==> src/rtl/countdown_display.sv <==
// Multiplexed 3-digit 7-segment driver for a BCD countdown with leading-zero blanking.
// Define COUNTDOWN_DISPLAY_BLINK_EN to blink the display once the latched value reaches 000.
module countdown_display #(
    parameter int unsigned REFRESH_DIV  = 50000,
    parameter int unsigned BLANK_CYCLES = 500
) (
    input  logic       clk,
    input  logic       reset,
    input  logic [3:0] value_three,
    input  logic [3:0] value_two,
    input  logic [3:0] value_one,
    input  logic       sec_timer,
    output logic [2:0] an,
    output logic [6:0] seg
);

    localparam int unsigned CNT_W = (REFRESH_DIV > 2) ? $clog2(REFRESH_DIV) : 1;
    localparam logic [CNT_W-1:0] CNT_MAX     = CNT_W'(REFRESH_DIV - 1);
    localparam logic [CNT_W-1:0] BLANK_START = CNT_W'(BLANK_CYCLES);
    localparam logic [3:0]       RESET_DIGIT = 4'd9;
    localparam logic [6:0]       SEG_OFF     = 7'b1111111;
    localparam logic [2:0]       AN_OFF      = 3'b111;

    typedef enum logic [1:0] {
        SLOT_ONES     = 2'd0,
        SLOT_TENS     = 2'd1,
        SLOT_HUNDREDS = 2'd2
    } slot_e;

    slot_e            digit_idx_q, digit_idx_d;
    logic [CNT_W-1:0] refresh_cnt_q, refresh_cnt_d;
    logic [3:0]       hundreds_q, hundreds_d;
    logic [3:0]       tens_q, tens_d;
    logic [3:0]       ones_q, ones_d;
    logic             first_q, first_d;
    logic [2:0]       an_q, an_d;
    logic [6:0]       seg_q, seg_d;
    logic             blink_phase_q;

    logic             slot_wrap_c;
    logic             frame_latch_c;
    logic             next_zero_c;
    logic [3:0]       sel_digit_c;
    logic             sel_blank_c;

    function automatic logic [6:0] seg_decode(input logic [3:0] digit);
        logic [6:0] code;
        case (digit)
            4'd0:    code = 7'b1000000;
            4'd1:    code = 7'b1111001;
            4'd2:    code = 7'b0100100;
            4'd3:    code = 7'b0110000;
            4'd4:    code = 7'b0011001;
            4'd5:    code = 7'b0010010;
            4'd6:    code = 7'b0000010;
            4'd7:    code = 7'b1111000;
            4'd8:    code = 7'b0000000;
            4'd9:    code = 7'b0010000;
            default: code = 7'b0111111;
        endcase
        return code;
    endfunction

    // Scan state register; reset aborts any slot in progress
    always_ff @(posedge clk) begin
        if (reset) begin
            digit_idx_q   <= SLOT_ONES;
            refresh_cnt_q <= '0;
            hundreds_q    <= RESET_DIGIT;
            tens_q        <= RESET_DIGIT;
            ones_q        <= RESET_DIGIT;
            first_q       <= 1'b1;
            an_q          <= AN_OFF;
            seg_q         <= SEG_OFF;
        end else begin
            digit_idx_q   <= digit_idx_d;
            refresh_cnt_q <= refresh_cnt_d;
            hundreds_q    <= hundreds_d;
            tens_q        <= tens_d;
            ones_q        <= ones_d;
            first_q       <= first_d;
            an_q          <= an_d;
            seg_q         <= seg_d;
        end
    end

    // Refresh counter and slot sequencing
    always_comb begin
        digit_idx_d   = digit_idx_q;
        refresh_cnt_d = refresh_cnt_q + CNT_W'(1);
        slot_wrap_c   = (refresh_cnt_q == CNT_MAX);
        if (slot_wrap_c) begin
            refresh_cnt_d = '0;
            case (digit_idx_q)
                SLOT_ONES:     digit_idx_d = SLOT_TENS;
                SLOT_TENS:     digit_idx_d = SLOT_HUNDREDS;
                SLOT_HUNDREDS: digit_idx_d = SLOT_ONES;
                default:       digit_idx_d = SLOT_ONES;
            endcase
        end
    end

    // Digits are only sampled at frame boundaries so a frame never tears
    always_comb begin
        hundreds_d    = hundreds_q;
        tens_d        = tens_q;
        ones_d        = ones_q;
        first_d       = 1'b0;
        frame_latch_c = first_q || (slot_wrap_c && (digit_idx_q == SLOT_HUNDREDS));
        if (frame_latch_c) begin
            hundreds_d = value_three;
            tens_d     = value_two;
            ones_d     = value_one;
        end
        next_zero_c = (hundreds_d == 4'd0) && (tens_d == 4'd0) && (ones_d == 4'd0);
    end

`ifdef COUNTDOWN_DISPLAY_BLINK_EN
    logic blink_phase_d;

    // Phase only toggles while the value that will be shown is 000
    always_comb begin
        blink_phase_d = 1'b0;
        if (next_zero_c) begin
            blink_phase_d = blink_phase_q ^ sec_timer;
        end
    end

    always_ff @(posedge clk) begin
        if (reset) begin
            blink_phase_q <= 1'b0;
        end else begin
            blink_phase_q <= blink_phase_d;
        end
    end
`else
    logic unused_blink_inputs;

    assign unused_blink_inputs = sec_timer ^ next_zero_c;
    assign blink_phase_q       = 1'b0;
`endif

    // Select the active digit and apply leading-zero blanking
    always_comb begin
        sel_digit_c = ones_q;
        sel_blank_c = 1'b0;
        case (digit_idx_q)
            SLOT_ONES: begin
                sel_digit_c = ones_q;
                sel_blank_c = 1'b0;
            end
            SLOT_TENS: begin
                sel_digit_c = tens_q;
                sel_blank_c = (hundreds_q == 4'd0) && (tens_q == 4'd0);
            end
            SLOT_HUNDREDS: begin
                sel_digit_c = hundreds_q;
                sel_blank_c = (hundreds_q == 4'd0);
            end
            default: begin
                sel_digit_c = ones_q;
                sel_blank_c = 1'b0;
            end
        endcase
    end

    // Anode is held off for the ghost-suppression window at slot start
    always_comb begin
        an_d  = AN_OFF;
        seg_d = seg_decode(sel_digit_c);
        if ((refresh_cnt_q >= BLANK_START) && !sel_blank_c && !blink_phase_q) begin
            case (digit_idx_q)
                SLOT_ONES:     an_d = 3'b110;
                SLOT_TENS:     an_d = 3'b101;
                SLOT_HUNDREDS: an_d = 3'b011;
                default:       an_d = AN_OFF;
            endcase
        end
    end

    assign an  = an_q;
    assign seg = seg_q;

endmodule

==> config.mk <==
export PLATFORM = ihp-sg13g2
export DESIGN_NAME = countdown_display
export DESIGN_NICKNAME = d
export VERILOG_FILES = /design/src/rtl/countdown_display.sv
export SDC_FILE = /design/constraint.sdc
export NUM_CORES = 1
export LEC_CHECK = 0
export BUFFER_PORTS_ARGS = -buffer_cell sg13g2_buf_4
export CAP_MARGIN = 20
export CORE_MARGIN = 22
export CORE_UTILIZATION = 52
export CTS_CLUSTER_SIZE = 5
export DETAILED_ROUTE_END_ITERATION = 8
export PLACE_DENSITY = 0.77
export SLEW_MARGIN = 20
export SYNTH_ARGS = -nofsm -noshare
export SYNTH_HDL_FRONTEND = slang
export SYNTH_SLANG_ARGS = --single-unit
==> constraint.sdc <==
create_clock -name clk -period 1.3 [get_ports clk]
set_input_delay 0.065 -clock clk [delete_from_list [all_inputs] [get_ports clk]]
set_output_delay 0.065 -clock clk [all_outputs]
set_load 0.03 [all_outputs]
==> results.toml, run 1 <==
[global_routing]
grt_pass1_wl_mm = 9.73
grt_max_degree = 9
grt_util_all_layers = 0.0493
grt-ovfl-total = 0
antenna_found_initial = 0
first_global_vias = 1734

[final_layout]
final_area_sq_um = 4880
layout.nets = 328
diodes = 0
drive_gt1_frac = 0.151
area_growth_pct = 24.6

[hold_path]
worst_hold_path.endpoint = "hundreds_q[1]"
min_path_type = "input pin to flop"
min_from = "value_three[1]"
hold_depth = 3

[worst_setup_path]
timing.rr.start = "refresh_cnt_q[3]"
regToRegSetupSlack_ns = 0.05
required_ns = 1.41
criticalPathCategory = "flop to flop"
rr_worst_depth = 6
crit_fanout = 8
endpoint_kind = "flop"
r2r-end = "tens_q[1]"
start_kind = "flop"
arrival_ns = 1.37

[logic_synthesis]
netlist.area_leader.share = 0.513
ys_top_cells_by_area = "dfrbpq_1 51%, mux2_1 8.8%, nor2b_1 3.9%, xor2_1 3.7%, nor2_1 3.5%"
synth_cells = 218
synth_seq_cells = 41
ys_seq_area_frac = 0.513
synth_area_per_cell_sq_um = 18.0
synth_cell_types = 32
yosys_warnings = 1
synth_top_flop_cell = "dfrbpq_1"
yosysTopAreaCell = "dfrbpq_1"
syn_area_sq_um = 3920

[timing]
finClkSkew_ns = 0.00435
final.min_clock_period_ns = 1.25
drv_fanout = 0
timing.fmax_ghz = 0.798
drv_slew = 0
finalHoldViolations = 0
rsz0062_at_grt = "yes"
setup_viol = 0
worst_pin_slew_ns = 0.250
fin_crit_sh = 0.963
postLayoutSetupSlackWorst_ns = 0.0475
relSlewSlack = 0.900

[clocking]
clockBufferDepth = 2
root_buffer = "buf_4"
clk_pin_slew_worst_paths_ns = 0.04
cts_made_buffers = 9
cts_max_level = 3
clk_latency_ns = 0.23
cts.sinks = 41
cts_tree = "built"

[placed_design]
gp_congestion = 0.501
io_buffer_count = 23
dp_slack_ns = 0.0495
hpwl_mm = 4.58
place_area_sq_um = 4650

[floorplanning]
tapCellCount = 0
die_h_um = 131
io_pins = 25
coreArea_sq_um = 7190
start_util = 0.545
fp.dieW_um = 131
dieArea_sq_um = 17100
rows = 22

[routing]
wl_per_cell_um = 18.4
first_pass_iters = 4
num_vias = 1697
route.detailed.drc = 0
drt_iter0_drc = 37
routed_wl_mm = 5.86
ant_nets = 0
vias_per_cell = 5.34

[power_and_ir_drop]
power.leakage_nw = 170
irDropWorstVdd_mv = 4.57
power.total_mw = 2.49
p_per_area_nw_per_um2 = 511

[flow_run]
maxCapViolCount = 0

[run_status]
outcome = "completed"
-- sequential cells by signal, summed over array words and instances (netlist names) --
register       flops
ones_q             4
refresh_cnt_q     16
hundreds_q         4
seg                7
digit_idx_q        2
an                 3
tens_q             4
first_q            1
-- area by class of cell --
class | instances | area, sq um
timing repair buffer | 56 | 621
multi-input combinational | 160 | 1760
fill | 352 | 2300
sequential | 41 | 2020
tie | 41 | 298
clock buffer | 9 | 131
clock inverter | 7 | 38.1
inverter | 4 | 21.8
-- Yosys cell counts (3+ instances only) --
| cell | count |
|---|---|
| nor4_1 | 4 |
| xor2_1 | 10 |
| inv_1 | 4 |
| nor2b_1 | 17 |
| or2_1 | 15 |
| o21ai_1 | 8 |
| mux2_1 | 19 |
| xnor2_1 | 5 |
| nand3_1 | 9 |
| nand2b_1 | 4 |
| buf_1 | 8 |
| dfrbpq_1 | 41 |
| nor2_1 | 19 |
| a21oi_1 | 10 |
| nand4_1 | 6 |
| nor3_1 | 3 |
| nand2_1 | 14 |
-- placed cells by master, fill, tap and decap left out, drive strengths merged --
master / instances
a21o: 2
a21oi: 11
a221oi: 1
a22oi: 1
and2: 1
and3: 2
and4: 1
buf: 64
dfrbpq: 41
dlygate4sd3: 1
inv: 11
mux2: 21
nand2: 14
nand2b: 4
nand3: 9
nand3b: 2
nand4: 6
nor2: 19
nor2b: 17
nor3: 3
nor4: 6
o21ai: 8
or2: 16
or3: 1
tiehi: 41
xnor2: 5
xor2: 10
-- what timing repair did --
action | CTS | global route
gates resized for setup | 0 | 5
setup buffers | 0 | 5
hold endpoints to repair | 2 | 0
hold buffers | 1 | 0
endpoints found under the setup margin | 0 | 17
-- cells by family after synthesis --
| family | after synthesis | share of synthesized area |
|---|---|---|
| AND/OR/NAND/NOR | 101 | 0.237 |
| flip-flops | 41 | 0.513 |
| AO/OA/AOI/OAI | 23 | 0.0583 |
| multiplexers | 21 | 0.0981 |
| buffers and inverters | 16 | 0.0370 |
| XOR/XNOR | 15 | 0.0556 |
| other | 1 | 0.00185 |
-- metrics by stage --
| stage | hold WS, ns | TNS, ns | std cells | util |
|---|---|---|---|---|
| 6_report | 0.0919 | 0 | 318 | 0.680 |
| 4_1_cts | 0.0829 | 0 | 313 | 0.673 |
| 5_1_grt | 0.0721 | -0.108 | 318 | 0.680 |
| 2_1_floorplan | 0.0972 | 0 | 258 | - |
| 3_5_place_dp | 0.183 | 0 | 296 | 0.647 |
| 3_3_place_gp | 0.182 | 0 | 296 | 0.647 |
-- routing by layer --
metal | wire [um] | GRT usage | share of wire
Metal3 | 2600 | 0.0778 | 0.44
Metal5 | 3 | 0 | 0.00051
Metal2 | 3170 | 0.125 | 0.54
Metal4 | 88 | 0 | 0.015
-- critical path, stage by stage, from the launching register on --
cell      delay, ns
dfrbpq_2       0.20
and4_2         0.19
nand4_1        0.14
nor4_2         0.21
a21oi_2        0.14
buf_8          0.12
mux2_2         0.14
-- power by group --
group | internal, mW | switching [mW] | total (mW)
logic | 0.105 | 0.0970 | 0.202
clock network | 0.270 | 0.286 | 0.557
registers | 1.72 | 0.0190 | 1.74
total | 2.09 | 0.402 | 2.49
-- worst max-delay path by stage --
stage	from	to	slack, ns	cells after the start
after CTS	refresh_cnt_q[10]	ones_q[3]	0.03	6
after global routing	refresh_cnt_q[10]	ones_q[3]	-0.02	6
final	refresh_cnt_q[3]	tens_q[1]	0.05	6
after detailed placement	refresh_cnt_q[10]	ones_q[3]	0.05	6
after floorplan	refresh_cnt_q[2]	hundreds_q[1]	0.07	6
after global placement	refresh_cnt_q[3]	ones_q[0]	0.09	6
Power figures use the tool's default switching activity.
==> run 2: changes to the inputs <==
--- a/config.mk
+++ b/config.mk
@@ -12,6 +12,7 @@
 export CTS_CLUSTER_SIZE = 5
 export DETAILED_ROUTE_END_ITERATION = 8
 export PLACE_DENSITY = 0.77
+export RECOVER_POWER = 50
 export SLEW_MARGIN = 20
 export SYNTH_ARGS = -nofsm -noshare
 export SYNTH_HDL_FRONTEND = slang
==> results.toml, run 2 (synthesized netlist as in run 1, its figures left out) <==
[run_status]
outcome = "completed"

[worst_setup_path]
criticalPathCategory = "flop to flop"
crit_fanout = 8
endpoint_kind = "flop"
start_kind = "flop"
startpoint = "refresh_cnt_q[3]"
arrival_ns = 1.37
required_ns = 1.41
timing.rr.start = "refresh_cnt_q[3]"

[routing]
drt_iter0_drc = 37
ant_nets = 0
vias_per_cell = 5.33
wl_per_cell_um = 18.5
routed_wl_mm = 5.87
first_pass_iters = 4
route.detailed.drc = 0
num_vias = 1695

[floorplanning]
tapCellCount = 0
die_h_um = 131
coreArea_sq_um = 7190
rows = 22
fp.dieW_um = 131
io_pins = 25
start_util = 0.545
dieArea_sq_um = 17100

[timing]
worst_pin_slew_ns = 0.250
timing.fmax_ghz = 0.798
postLayoutSetupSlackWorst_ns = 0.0475
drv_slew = 0
rsz0062_at_grt = "yes"
drv_fanout = 0
final.min_clock_period_ns = 1.25
finClkSkew_ns = 0.00435
setup_viol = 0
relSlewSlack = 0.900
fin_crit_sh = 0.963
finalHoldViolations = 0
fin_setup_tns_ns = 0

[placed_design]
hpwl_mm = 4.58
dp_slack_ns = 0.0495
io_buffer_count = 23
place_area_sq_um = 4650
gp_congestion = 0.501

[clocking]
clockBufferDepth = 2
cts_made_buffers = 9
root_buffer = "buf_4"
cts_tree = "built"
cts_max_level = 3
cts.sinks = 41
clk_latency_ns = 0.23
clk_pin_slew_worst_paths_ns = 0.04

[flow_run]
maxCapViolCount = 0

[global_routing]
grt-ovfl-total = 0
grt_pass1_wl_mm = 9.73
first_global_vias = 1734
grt_util_all_layers = 0.0493
grt_max_degree = 9
antenna_found_initial = 0

[hold_path]
min_from = "value_three[1]"
min_path_type = "input pin to flop"

[final_layout]
layout.nets = 328
drive_gt1_frac = 0.119
area_growth_pct = 22.7
final_cell_mix = "41 x tiehi, 37 x dfrbpq_1, 37 x buf_1"
diodes = 0
final_area_sq_um = 4810
final_common_cell = "tiehi"
largest_reg_flops = 16
final_util = 0.669
regMostFlops = "refresh_cnt_q"

[power_and_ir_drop]
irDropWorstVdd_mv = 4.57
power.leakage_nw = 172
p_per_area_nw_per_um2 = 516
run 2: layout make-up:
| class | instances | area (sq um) |
|---|---|---|
| fillers | 362 | 2380 |
| repair buffers | 56 | 548 |
| multi-input cells | 160 | 1760 |
| clock buffers | 9 | 131 |
| inverters | 4 | 21.8 |
| tie cells | 41 | 298 |
| flip-flops and latches | 41 | 2020 |
| clock inverters | 7 | 38.1 |
run 2: critical path: stages (launching register included):
cell	delay (ns)
dfrbpq_2	0.20
and4_2	0.19
nand4_1	0.14
nor4_2	0.21
a21oi_2	0.14
buf_8	0.12
mux2_2	0.14
run 2: final timing paths:
| path | to | slack (ns) | cells after the start |
|---|---|---|---|
| min reg2reg | refresh_cnt_q[15] | 0.35 | 2 |
| max | tens_q[1] | 0.05 | 6 |
| max reg2reg | tens_q[1] | 0.05 | 6 |
| min | hundreds_q[1] | 0.09 | 3 |
run 2: what timing repair did:
action	in CTS	in global routing
resized for setup	0	5
setup buffers	0	5
hold endpoints to repair	2	0
hold buffers	1	0
setup endpoints to repair	0	17
run 2: power by group:
| part | switching [mW] | internal (mW) |
|---|---|---|
| logic | 0.0971 | 0.0934 |
| clock network | 0.286 | 0.270 |
| registers | 0.0180 | 1.72 |
run 2: stage by stage:
step | hold slack, ns | power [mW] | instances
4_1_cts | 0.0829 | 2.51 | 313
6_report | 0.0919 | 2.48 | 318
3_5_place_dp | 0.183 | 1.95 | 296
5_1_grt | 0.0721 | 2.56 | 318
3_3_place_gp | 0.182 | 1.94 | 296
2_1_floorplan | 0.0972 | 1.88 | 258
run 2: metal layers:
layer   vias up  track usage  part of all wire  wire (um)
Metal5        -            0           0.00051          3
Metal4        2            0             0.015         88
Metal3       29       0.0778              0.44       2600
Metal2      731        0.125              0.54       3180
Metal1      933            -                 -          -
